[src/rtl/instr_fetch_unit.sv]
// Fetch stage: addresses the instruction file, registers the word, hands it to the decoder.
// Latency: START -> INSTR_VALID next cycle from IDLE, two cycles from HALT; 1 instr/cycle sustained.
// Backpressure: INSTR_READY low holds INSTR/INSTR_PC/PC stable; no new fetch until a transfer.
module instr_fetch_unit #(
   parameter int       N          = 512,
   parameter int       PROG_DEPTH = 17,
   parameter logic [2:0] OP_STOP  = 3'b110,
   parameter int       AW         = $clog2(N)
) (
   input  logic          CLK,
   input  logic          RSTN,
   input  logic          START,
   output logic [AW-1:0] PC_AXI,
   input  logic [31:0]   INSTR_AXI,
   output logic [31:0]   INSTR,
   output logic          INSTR_VALID,
   input  logic          INSTR_READY,
   output logic [AW-1:0] INSTR_PC,
   output logic          BUSY,
   output logic          DONE,
   output logic          ERR
);

   // PC carries one extra bit so it can sit at PROG_DEPTH even when PROG_DEPTH == N.
   localparam logic [AW:0] LAST_PC = (AW+1)'(PROG_DEPTH);
   localparam logic [AW:0] PC_ONE  = (AW+1)'(1);

   // RESTART is the extra cycle after a HALT restart where PC has just been zeroed
   // and word 0 is captured on the following edge.
   typedef enum logic [1:0] {
      S_IDLE    = 2'd0,
      S_VALID   = 2'd1,
      S_HALT    = 2'd2,
      S_RESTART = 2'd3
   } state_t;

   state_t          state_q, state_d;
   logic [AW:0]     pc_q, pc_d;
   logic [31:0]     instr_q, instr_d;
   logic [AW-1:0]   instr_pc_q, instr_pc_d;
   logic            done_q, done_d;
   logic            err_q, err_d;
   logic            fetch;
   logic            xfer;

   assign xfer = (state_q == S_VALID) && INSTR_READY;

   // Next-state logic: sequencing, STOP/runaway detection and the capture of a new word.
   always_comb begin
      state_d    = state_q;
      pc_d       = pc_q;
      instr_d    = instr_q;
      instr_pc_d = instr_pc_q;
      done_d     = done_q;
      err_d      = err_q;
      fetch      = 1'b0;

      case (state_q)
         S_IDLE: begin
            if (START) begin
               fetch   = 1'b1;
               done_d  = 1'b0;
               err_d   = 1'b0;
               state_d = S_VALID;
            end
         end
         S_VALID: begin
            if (xfer) begin
               if (instr_q[2:0] == OP_STOP) begin
                  done_d  = 1'b1;
                  state_d = S_HALT;
               end else if (pc_q == LAST_PC) begin
                  // Ran off the populated program without a STOP.
                  err_d   = 1'b1;
                  state_d = S_HALT;
               end else begin
                  fetch = 1'b1;
               end
            end
         end
         S_HALT: begin
            if (START) begin
               pc_d    = '0;
               done_d  = 1'b0;
               err_d   = 1'b0;
               state_d = S_RESTART;
            end
         end
         S_RESTART: begin
            fetch   = 1'b1;
            state_d = S_VALID;
         end
         default: state_d = S_IDLE;
      endcase

      if (fetch) begin
         instr_d    = INSTR_AXI;
         instr_pc_d = pc_q[AW-1:0];
         pc_d       = pc_q + PC_ONE;
      end
   end

   // State and datapath registers; reset discards any held instruction immediately.
   always_ff @(posedge CLK or negedge RSTN) begin
      if (!RSTN) begin
         state_q    <= S_IDLE;
         pc_q       <= '0;
         instr_q    <= '0;
         instr_pc_q <= '0;
         done_q     <= 1'b0;
         err_q      <= 1'b0;
      end else begin
         state_q    <= state_d;
         pc_q       <= pc_d;
         instr_q    <= instr_d;
         instr_pc_q <= instr_pc_d;
         done_q     <= done_d;
         err_q      <= err_d;
      end
   end

   assign PC_AXI      = pc_q[AW-1:0];
   assign INSTR       = instr_q;
   assign INSTR_PC    = instr_pc_q;
   assign INSTR_VALID = (state_q == S_VALID);
   assign BUSY        = (state_q == S_VALID);
   assign DONE        = done_q;
   assign ERR         = err_q;

endmodule

[config.mk]
export PLATFORM = asap7
export DESIGN_NAME = instr_fetch_unit
export DESIGN_NICKNAME = d
export VERILOG_FILES = /design/src/rtl/instr_fetch_unit.sv
export SDC_FILE = /design/constraint.sdc
export NUM_CORES = 1
export LEC_CHECK = 0
export BUFFER_PORTS_ARGS = -buffer_cell BUFx4_ASAP7_75t_R
export CAP_MARGIN = 10
export CORE_MARGIN = 0.75
export CORE_UTILIZATION = 50
export CORNER = BC
export CTS_CLUSTER_DIAMETER = 50
export DETAILED_ROUTE_END_ITERATION = 12
export PLACE_DENSITY = 0.87
export SLEW_MARGIN = 15
export SYNTH_ARGS = -nofsm -noshare
export SYNTH_HDL_FRONTEND = slang
export SYNTH_SLANG_ARGS = --single-unit
[constraint.sdc]
# times in ps, capacitances in fF
create_clock -name CLK -period 220 [get_ports CLK]
set_input_delay 44 -clock CLK [delete_from_list [all_inputs] [get_ports CLK]]
set_output_delay 44 -clock CLK [all_outputs]
set_load 5 [all_outputs]
==> summary.md, run 1 <==
| Metric | Value |
|---|---|
| Most instantiated cells after synthesis | DFFASRHQNx1, INVx1, AND2x2 |
| Leak | 26.54 nW |
| Die Ht | 10.49 µm |
| P per Cell Area | 48,740 nW/µm² |
| FFs w/ async S/R, synth | 100.0% |
| TritonCTS clock tree | done |
| Worst-Margin Slew | 97.02 ps |
| Antenna Cells | 0 |
| Critical path depth in cells | 5 |
| Crit. End Element | output port |
| Startpoint types | register |
| Clock Latency Late Sink | 44 ps |
| Post-Route WL | 752 µm |
| Worst-path clk slew | 36 ps |
| PnR Total Power | 2.608 mW |
| Max IR drop VDD | 0.01138 V |
| Clock skew | 5.923 ps |
| First-pass GRT wire length | 1.230 mm |
| I/O Buffers | 89 |
| Average cell area after synthesis | 0.1444 µm² |
| DR vias | 2,857 |
| Final Max Slew Viols | 0 |
| Synth Flop Type | DFFASRHQNx1 |
| Worst path arrival time | 169 ps |
| GRT overflow | 0 |
| CP top delay family | buffers and inverters |
| Routed vias/inst | 5.855 |
| Sequential cell area fraction in the yosys report | 51.55% |
| Final setup fails | 0 |
| Post-Syn Area | 40.45 µm² |
| # fillers | 433 |
| Peak fanout along the critical path | 6 |
| Dpl cells | 479 |
| Placed Area | 52.58 µm² |
| Share of the synthesized area in the top cell type | 51.55% |
| Final Hold Vio Count | 0 |
| Leading area contributor after synthesis | DFFASRHQNx1 |
| Flop-to-flop setup slack | 9 ps |
| TritonCTS sink count | 55 |
| Max-cap viol count | 0 |
| Slew margin rel. | 69.68% |
| Slowest stage cell, crit path | DFFASRHQNx1 |
| Post-route antenna net violation count | 0 |
| Most used cell, CP | INVx1 |
| CORE AREA | 79.87 µm² |
| Die Footprint | 110.1 µm² |
| Yosys reg bits | 55 |
| Overall Global Routing Usage | 8.596% |
| Starting DRT DRC Count | 106 |
| Row cnt | 33 |
| HPWL after DPL | 572.2 µm |
| R2r worst-path depth | 7 |
| Clock Path Buffers | 2 |
| Die X | 10.49 µm |
| Status | completed |
| Final Instance Count excl. Fillers | 488 |
| Final net count | 457 |
| Drt drc | 0 |
| Critical-path cell list | BUFx3 -> INVx1 -> NAND2x1 -> INVx1 -> BUFx4 |
| Hold Path Class | primary input to async pin |
| H-tree Lvls | 2 |
| Dominant cells by area after synthesis | DFFASRHQNx1, AND2x2, INVx1 |
| CP required | 176 ps |
| Layout area overhead | 32.30% |
| Largest net degree at the start of global routing | 56 |
| Final instance area | 53.51 µm² |
| Tmin final | 212.8 ps |
| Starting Density | 50.64% |
| Yosys warning count | 1 |
| Root buf cell | BUFx2 |
| Max incr delay on CP | 48 ps |
| Wirelength per Cell | 1.541 µm |
| Crit path kind | register to output port |
| Vias in the first global route | 2,735 |
| Post-synthesis instance total | 280 |
| Fmax | 4700 MHz |
| Share of cells above drive strength 1 | 45.50% |
| Period utilisation layout | 96.72% |
| RD Place Congestion | 0.5098 |
| Worst path bufs/invs | 4 |
| Post-synthesis cell type count | 34 |
| First-pass DRT Iterations | 3 |
| TritonCTS buffer count | 5 |
| I/O pins | 90 |
==> path summary, 6_finish.rpt <==
check                                             from                      end
max in group asynchronous                         RSTN  INSTR_PC[6]$_DFFE_PN0P_
min in group CLK                                 START          ERR$_DFFE_PN0P_
worst min register to register   INSTR[31]$_DFFE_PN0P_    INSTR[31]$_DFFE_PN0P_
worst max-delay path            state_q[0]$_DFFE_PN0P_              INSTR_VALID
worst max register to register  state_q[0]$_DFFE_PN0P_  INSTR_PC[2]$_DFFE_PN0P_
worst min-delay path                              RSTN    INSTR[16]$_DFFE_PN0P_
==> through the flow <==
stage,hold WS [ps],setup TNS (ps),setup slack (ps),util [%]
6_report,12.33,0,7.214,67.00
3_5_place_dp,48.04,0,14.42,65.83
4_1_cts,14.60,0,0.5264,66.89
3_3_place_gp,47.61,0,16.41,65.83
2_1_floorplan,27.10,0,12.42,-
5_1_grt,13.63,-0.2309,-0.1912,67.00
==> cell families (layout without fill, tap and decap cells) <==
logic type	count (synthesis)	in the layout	synth area share [%]
flops	55	55	51.55
other cells	1	55	0.1081
buf+inv	81	169	12.55
compound gates	66	66	17.56
simple gates	77	77	18.24
==> report_power, final <==
| part | total, mW | switching (mW) | internal, mW |
|---|---|---|---|
| Combinational | 1.68 | 0.882 | 0.803 |
| Sequential | 0.720 | 0.0785 | 0.641 |
| Clock | 0.203 | 0.118 | 0.0856 |
| Total | 2.61 | 1.08 | 1.53 |
==> layer usage <==
layer / GRT usage, % / share of wire, % / routed length (µm)
M2: 20.56 / 37 / 280
M3: 16.49 / 47 / 351
M4: 3.087 / 12 / 92
M5: 2.298 / 3.6 / 27
M6: 0 / 0 / 0
M7: 0 / 0 / 0
==> registers in the layout (all words and copies together), names as in the netlist <==
register and cells:
INSTR_PC 9, state_q 2, INSTR 32, ERR 1
DONE 1, pc_q 10
==> final cells by class <==
| type | instances | area, µm² | share of cell area [%] |
|---|---|---|---|
| repair buffers | 105 | 10.54 | 19.70 |
| flip-flops and latches | 55 | 20.85 | 38.96 |
| clock buffers | 7 | 0.7727 | 1.444 |
| inverters | 56 | 2.464 | 4.605 |
| clock inverters | 1 | 0.07290 | 0.1362 |
| multi-input cells | 143 | 14.48 | 27.06 |
| well taps | 66 | 1.925 | 3.597 |
| tie cells | 55 | 2.406 | 4.496 |
==> cell usage in the layout (no fill, tap or decap), drive strengths merged, types with 2 or more instances in the layout <==
cell type / n
OR3: 5
AND3: 6
OAI21: 7
BUF: 112
TIEHI: 55
NOR2: 5
DFFASRHQN: 55
NAND2: 16
OR4: 4
OA21: 11
AO21: 36
AO221: 2
AND2: 36
OA211: 4
INV: 57
AND5: 2
==> repair_timing <==
item / 4_1_cts / 5_1_grt
setup endpoints to repair: 0 / 2
resized for setup: 0 / 0
hold buffers: 0 / 0
setup buffers: 0 / 1
(Power assumes the default switching activity.)
==> inputs of run 2 (changes only) <==
--- a/config.mk
+++ b/config.mk
@@ -10,9 +10,12 @@
 export CORE_MARGIN = 0.75
 export CORE_UTILIZATION = 50
 export CORNER = BC
+export CTS_BUF_LIST = BUFx4_ASAP7_75t_R BUFx8_ASAP7_75t_R BUFx16f_ASAP7_75t_R
 export CTS_CLUSTER_DIAMETER = 50
 export DETAILED_ROUTE_END_ITERATION = 12
 export PLACE_DENSITY = 0.87
+export SETUP_SLACK_MARGIN = 10.0
+export SKIP_LAST_GASP = 1
 export SLEW_MARGIN = 15
 export SYNTH_ARGS = -nofsm -noshare
 export SYNTH_HDL_FRONTEND = slang
==> run 2 against run 1 <==
Effect of this change: clock-buffer cell count decreased by 1; die area unchanged; setup slack improved by 2.4 ps; sequential cell count unchanged; highest routed layer unchanged.
==> summary.md, run 2 (same netlist as run 1, synthesis figures left out) <==
| Metric | Value |
|---|---|
| Status | completed |
| Max IR drop VDD | 0.01051 V (-7.7%) |
| Starting DRT DRC Count | 125 (+18%) |
| Row cnt | 33 (unchanged) |
| Fmax | 4753 MHz (+1.1%) |
| Final Instance Count excl. Fillers | 490 (+0.41%) |
| TritonCTS clock tree | done |
| Gate power share | 64.9% (+0.3 points) |
| Dpl cells | 479 (unchanged) |
| M3 wire len | 354 µm (+0.85%) |
| CP required | 261 ps (+85 ps) |
| Leak | 26.75 nW (+0.78%) |
| GRT overflow | 0 (unchanged) |
| Cts repair resizes | 0 (unchanged) |
| Reg area | 20.85 µm² (unchanged) |
| RSZ-0062 raised after global routing | yes |
| Critical-path cell list | BUFx3 -> NAND2x2 -> AND5x2 -> AOI221x1 -> BUFx3 -> AND2x2 -> AO21x2 |
| Layout area overhead | 32.80% |
| Most common library cell in the layout ignoring fill and taps | BUFx4 |
| Final net count | 459 (+0.44%) |
| Startpoint types | register |
| Final Hold Vio Count | 0 (unchanged) |
| R2r worst-path depth | 7 (unchanged) |
| M4 Usage GRT | 3.087% (unchanged) |
| Die Ht | 10.49 µm (unchanged) |
| M3 Use GR | 16.52% (+0.028 points) |
| Drt drc | 0 (unchanged) |
| Peak fanout along the critical path | 26 (+20) |
| HPWL after DPL | 572.2 µm (unchanged) |
| Starting Density | 50.64% (unchanged) |
| Die Footprint | 110.1 µm² (unchanged) |
| # fillers | 434 (+0.23%) |
| First-pass DRT Iterations | 3 (unchanged) |
| Final Max Slew Viols | 0 (unchanged) |
| Final setup fails | 0 (unchanged) |
| Crit. End Element | register |
| Overall Global Routing Usage | 8.661% (+0.065 points) |
| CORE AREA | 79.87 µm² (unchanged) |
| Cts hold-fix bufs | 0 (unchanged) |
| Critical R2R Launch | state_q[0]$_DFFE_PN0P_ |
| Postcts setup bufs | 3 (+3) |
| Routed vias/inst | 5.927 (+1.2%) |
| Worst-path clk slew | 23 ps (-13 ps) |
| M2 GRT Util | 20.56% (unchanged) |
| Max incr delay on CP | 46 ps (-2 ps) |
| P per Cell Area | 48,720 nW/µm² (about the same) |
| Die X | 10.49 µm (unchanged) |
| Reg2reg end | INSTR[22]$_DFFE_PN0P_ |
| Post-Route WL | 760 µm (+1.1%) |
| Int Power | 1.533 mW (+0.21%) |
| TritonCTS buffer count | 5 (unchanged) |
| Setup TNS | 0 ps (unchanged) |
| Worst path arrival time | 251 ps (+82 ps) |
| Post-route antenna net violation count | 0 (unchanged) |
| Tmin final | 210.4 ps (-2.391 ps) |
| First-pass GRT wire length | 1.235 mm (+0.41%) |
| Slew margin rel. | 70.39% (+0.71 points) |
| P_sw | 1.084 mW (+0.51%) |
| Share of cells above drive strength 1 | 45.75% (+0.26 points) |
| Multi-input gate area | 14.48 µm² (unchanged) |
| H-tree Lvls | 2 (unchanged) |
| Worst-Margin Slew | 94.75 ps (-2.277 ps) |
| I/O pins | 90 (unchanged) |
| Clock Path Buffers | 2 (unchanged) |
| Wirelength per Cell | 1.551 µm (+0.65%) |
| Clock Latency Late Sink | 45 ps (about the same) |
| DR vias | 2,904 (+1.6%) |
| Sequential power share | 27.5% (about the same) |
| Worst path bufs/invs | 2 (-2) |
| Max FFs per register | 32 (unchanged) |
| Clock skew | 3.828 ps (-2.095 ps) |
| Clock power frac | 7.6% (-0.2 points) |
| Root buf cell | BUFx4 |
| TritonCTS sink count | 55 (unchanged) |
| Hold Path Class | primary input to async pin |
| Max-cap viol count | 0 (unchanged) |
| I/O Buffers | 89 (unchanged) |
| Most used routing layer | M2 |
| Antenna Cells | 0 (unchanged) |
| Period utilisation layout | 95.63% (-1.1 points) |
| Most used cell, CP | BUFx3 |
| Fraction of power spent switching nets | 41.42% (+0.073 points) |
| CP top delay family | simple AND/OR/NAND/NOR gates |
| Most frequent cells in the layout | BUFx4, DFFASRHQNx1, TIEHIx1, INVx1, AND2x2 |
| Crit path kind | register to register |
| Slowest stage cell, crit path | DFFASRHQNx1 |
| M2 wire length | 283 µm (+1.1%) |
| RD Place Congestion | 0.5098 (unchanged) |
| M4 wire len | 93 µm (+1.1%) |
| Flop-to-flop setup slack | 10 ps (about the same) |
| Largest net degree at the start of global routing | 56 (unchanged) |
| Vias in the first global route | 2,740 (+0.18%) |
==> run 2: cell types whose count changed in the layout (fill, tap and decap cells not counted), sizes merged <==
cell / before / now
INV: 57 / 58
BUF: 112 / 113
==> run 2: cell type report <==
class,count,share of cell area [%]
multi-input combinational,143,26.95
sequential,55,38.82
tie,55,4.479
inverter,56,4.587
timing repair buffer,107,20.06
clock buffer,6,1.276
tap,66,3.583
clock inverter,2,0.2443
==> run 2: worst reg2reg max path, delay by kind of cell (launching register included) <==
| family | cells | stage delay, ps |
|---|---|---|
| flip-flops | 1 | 46 |
| buffers and inverters | 2 | 48 |
| AND/OR/NAND/NOR | 3 | 77 |
| AO/OA/AOI/OAI | 2 | 35 |
==> run 2: per-layer routing <==
layer / vias up / share of wire, %
M7: - / 0
M6: 0 / 0
M5: 0 / 3.8
M4: 44 / 12
M3: 209 / 47
M2: 1552 / 37
M1: 1099 / -
==> run 2: stage by stage <==
step	total power [mW]	hold WS, ps	utilization [%]	setup slack, ps	instance area (µm²)
final	2.617	14.94	67.25	9.605	53.71
after floorplan	2.068	27.10	-	12.42	42.81
after CTS	2.624	16.78	67.25	13.73	53.71
after detailed placement	2.415	48.04	65.83	14.42	52.58
after global routing	2.700	16.46	67.25	7.016	53.71
after global placement	2.396	47.61	65.83	16.41	52.58
==> run 2: worst max path at each step <==
stage	startpoint	depth (start not counted)	end	slack [ps]
after global routing	state_q[0]$_DFFE_PN0P_	5	INSTR_VALID	7
after CTS	state_q[0]$_DFFE_PN0P_	5	BUSY	14
after floorplan	pc_q[2]$_DFFE_PN0P_	7	INSTR_PC[0]$_DFFE_PN0P_	12
after global placement	START	7	INSTR_PC[2]$_DFFE_PN0P_	16
after detailed placement	START	7	INSTR[22]$_DFFE_PN0P_	14
final	state_q[0]$_DFFE_PN0P_	7	INSTR[22]$_DFFE_PN0P_	10
==> run 2: power by group through the flow <==
stage | Clock, mW | Sequential, mW | Combinational [mW]
after floorplan | 0 | 0.745 | 1.32
after global placement | 0 | 0.731 | 1.66
after detailed placement | 0 | 0.735 | 1.68
after CTS | 0.201 | 0.721 | 1.70
after global routing | 0.212 | 0.730 | 1.76
final | 0.198 | 0.720 | 1.70
==> inputs of run 3 (changes only) <==
--- a/config.mk
+++ b/config.mk
@@ -8,12 +8,12 @@
 export BUFFER_PORTS_ARGS = -buffer_cell BUFx4_ASAP7_75t_R
 export CAP_MARGIN = 10
 export CORE_MARGIN = 0.75
-export CORE_UTILIZATION = 50
+export CORE_UTILIZATION = 40
 export CORNER = BC
-export CTS_BUF_LIST = BUFx4_ASAP7_75t_R BUFx8_ASAP7_75t_R BUFx16f_ASAP7_75t_R
+export CTS_BUF_LIST = BUFx8_ASAP7_75t_R BUFx16f_ASAP7_75t_R
 export CTS_CLUSTER_DIAMETER = 50
 export DETAILED_ROUTE_END_ITERATION = 12
-export PLACE_DENSITY = 0.87
+export PLACE_DENSITY = 0.74
 export SETUP_SLACK_MARGIN = 10.0
 export SKIP_LAST_GASP = 1
 export SLEW_MARGIN = 15
==> run 3 against run 2 <==
Effect of this change: power rose by 1.9%; sequential share of layout area is 0.40 points lower; non-clock buffer count decreased by 1; wire length is 0.66% higher; clock-buffer cell count down 1; clock power up 24%; final area rose by 1.0%; sequential power barely moved; via count fell by 0.79%; fmax up 1.3%; critical path type is now register to output port; critical endpoint is now BUSY.
==> summary.md, run 3 (same netlist as run 1, synthesis figures left out) <==
| Metric | Value |
|---|---|
| Root buf cell | BUFx8 |
| TritonCTS clock tree | done |
| CORE AREA | 100.3 µm² (+26%) |
| Wirelength per Cell | 1.539 µm (-0.76%) |
| Most common library cell in the layout ignoring fill and taps | BUFx4 |
| Final instance area | 54.27 µm² (+1.0%) |
| Starting Density | 40.31% (-10 points) |
| Period utilisation layout | 94.36% (-1.3 points) |
| Post-Route WL | 765 µm (+0.66%) |
| Tmin final | 207.6 ps (-2.800 ps) |
| TritonCTS sink count | 55 (unchanged) |
| I/O Buffers | 89 (unchanged) |
| Clock Latency Late Sink | 39 ps (-6 ps) |
| CP Launch Point | state_q[0]$_DFFE_PN0P_ |
| Max IR drop VDD | 0.01191 V (+13%) |
| P per Cell Area | 49,150 nW/µm² (+0.89%) |
| Drt drc | 0 (unchanged) |
| Setup TNS | 0 ps (unchanged) |
| CP required | 176 ps (-85 ps) |
| Crit. End Element | output port |
| Worst-Margin Slew | 101.6 ps (+6.846 ps) |
| Die X | 11.56 µm (+10%) |
| RSZ-0062 raised after global routing | yes |
| Worst-path clk slew | 15 ps (-8 ps) |
| Layout area overhead | 34.17% |
| I/O pins | 90 (unchanged) |
| HPWL after DPL | 581.9 µm (+1.7%) |
| Critical-path cell list | BUFx3 -> INVx1 -> NAND2x1 -> INVx1 -> BUFx4 |
| Hold Path Class | primary input to async pin |
| Slowest stage cell, crit path | DFFASRHQNx1 |
| Max incr delay on CP | 49 ps (+3 ps) |
| Cts hold-fix bufs | 0 (unchanged) |
| Worst path bufs/invs | 4 (+2) |
| Max FFs per register | 32 (unchanged) |
| Dpl cells | 487 (+1.7%) |
| Max-cap viol count | 0 (unchanged) |
| Post-route antenna net violation count | 0 (unchanged) |
| First-pass GRT wire length | 1.269 mm (+2.8%) |
| M4 wire len | 84 µm (-9.7%) |
| Routed vias/inst | 5.797 (-2.2%) |
| Final net count | 458 (-0.22%) |
| Overall Global Routing Usage | 7.192% (-1.5 points) |
| Final setup fails | 0 (unchanged) |
| Final Hold Vio Count | 0 (unchanged) |
| H-tree Lvls | 2 (unchanged) |
| Fmax | 4817 MHz (+1.3%) |
| Leak | 27.17 nW (+1.6%) |
| Final Instance Count excl. Fillers | 497 (+1.4%) |
| Starting DRT DRC Count | 88 (-30%) |
| Most used cell, CP | INVx1 |
| Crit path kind | register to output port |
| TritonCTS buffer count | 5 (unchanged) |
| Antenna Cells | 0 (unchanged) |
| Vias in the first global route | 2,776 (+1.3%) |
| Largest net degree at the start of global routing | 56 (unchanged) |
| Share of cells above drive strength 1 | 45.86% (+0.11 points) |
| Clock skew | 3.268 ps (-0.5599 ps) |
| Status | completed |
| Worst path arrival time | 164 ps (-88 ps) |
| Startpoint types | register |
| Most frequent cells in the layout | BUFx4, DFFASRHQNx1, TIEHIx1, INVx1, AND2x2 |
| Die Ht | 11.56 µm (+10%) |
| Final Max Slew Viols | 0 (unchanged) |
| First-pass DRT Iterations | 3 (unchanged) |
| M3 wire len | 348 µm (-1.7%) |
| M2 wire length | 301 µm (+6.4%) |
| CP top delay family | buffers and inverters |
| RD Place Congestion | 0.5265 (+3.3%) |
| Slew margin rel. | 68.25% (-2.1 points) |
| Placed Area | 52.93 µm² (+0.67%) |
| GRT overflow | 0 (unchanged) |
| Row cnt | 37 (+12%) |
| Critical R2R Launch | state_q[0]$_DFFE_PN0P_ |
| Peak fanout along the critical path | 4 (-85%) |
| Clock Path Buffers | 2 (unchanged) |
| Die Footprint | 133.5 µm² (+21%) |
| Final Util | 54.08% (-13 points) |
| DR vias | 2,881 (-0.79%) |
run 3: cell count changes in the layout (fill, tap and decap cells not counted), sizes merged:
cell	before	now
BUF	113	111
INV	58	59
run 3: cell type report:
class | count | area (µm²)
fillers | 557 | 46.07
flip-flops and latches | 55 | 20.85
multi-input cells | 143 | 14.49
repair buffers | 106 | 10.75
inverters | 56 | 2.464
tie cells | 55 | 2.406
well taps | 74 | 2.158
clock buffers | 5 | 0.8748
clock inverters | 3 | 0.2770
run 3: routing by layer:
metal	global-route usage [%]	vias to the layer above	share of wire [%]
M7	0	-	0
M6	0	0	0
M5	2.284	0	4.1
M4	2.499	44	11
M3	13.65	159	45
M2	17.07	1581	39
M1	-	1097	-
run 3: final timing paths:
path | end | slack [ps] | cells after the start
max in group asynchronous | pc_q[8]$_DFFE_PN0P_ | 173 | 1
hold reg to reg | INSTR_PC[7]$_DFFE_PN0P_ | 48 | 2
hold / removal | INSTR[20]$_DFFE_PN0P_ | 23 | 1
setup reg to reg | INSTR[25]$_DFFE_PN0P_ | 15 | 5
setup / recovery | BUSY | 12 | 5
min in group CLK | DONE$_DFFE_PN0P_ | 29 | 3
run 3: worst reg2reg max path, stage delays in order (launching register included):
cell and delay [ps]:
DFFASRHQNx1 50, NAND2x2 18, AND5x2 35, AO221x1 23, BUFx6f 19, AO21x2 46
run 3: metrics by stage:
step / hold slack (ps) / power (mW) / worst slack (ps)
6_report: 23.24 / 2.667 / 12.40
5_1_grt: 24.65 / 2.758 / 6.562
4_1_cts: 24.67 / 2.677 / 10.89
3_5_place_dp: 47.88 / 2.426 / 11.73
3_3_place_gp: 47.51 / 2.413 / 13.15
2_1_floorplan: 27.10 / 2.068 / 12.42
run 3: where the power goes:
part,internal (mW),total [mW],switching (mW)
Sequential,0.644,0.723,0.0789
Combinational,0.814,1.70,0.885
Clock,0.113,0.246,0.132
run 3: what timing repair did:
action | CTS | global route
gates cloned | 0 | 0
gates resized for setup | 0 | 1
setup buffers | 1 | 1
setup endpoints to repair | 2 | 15
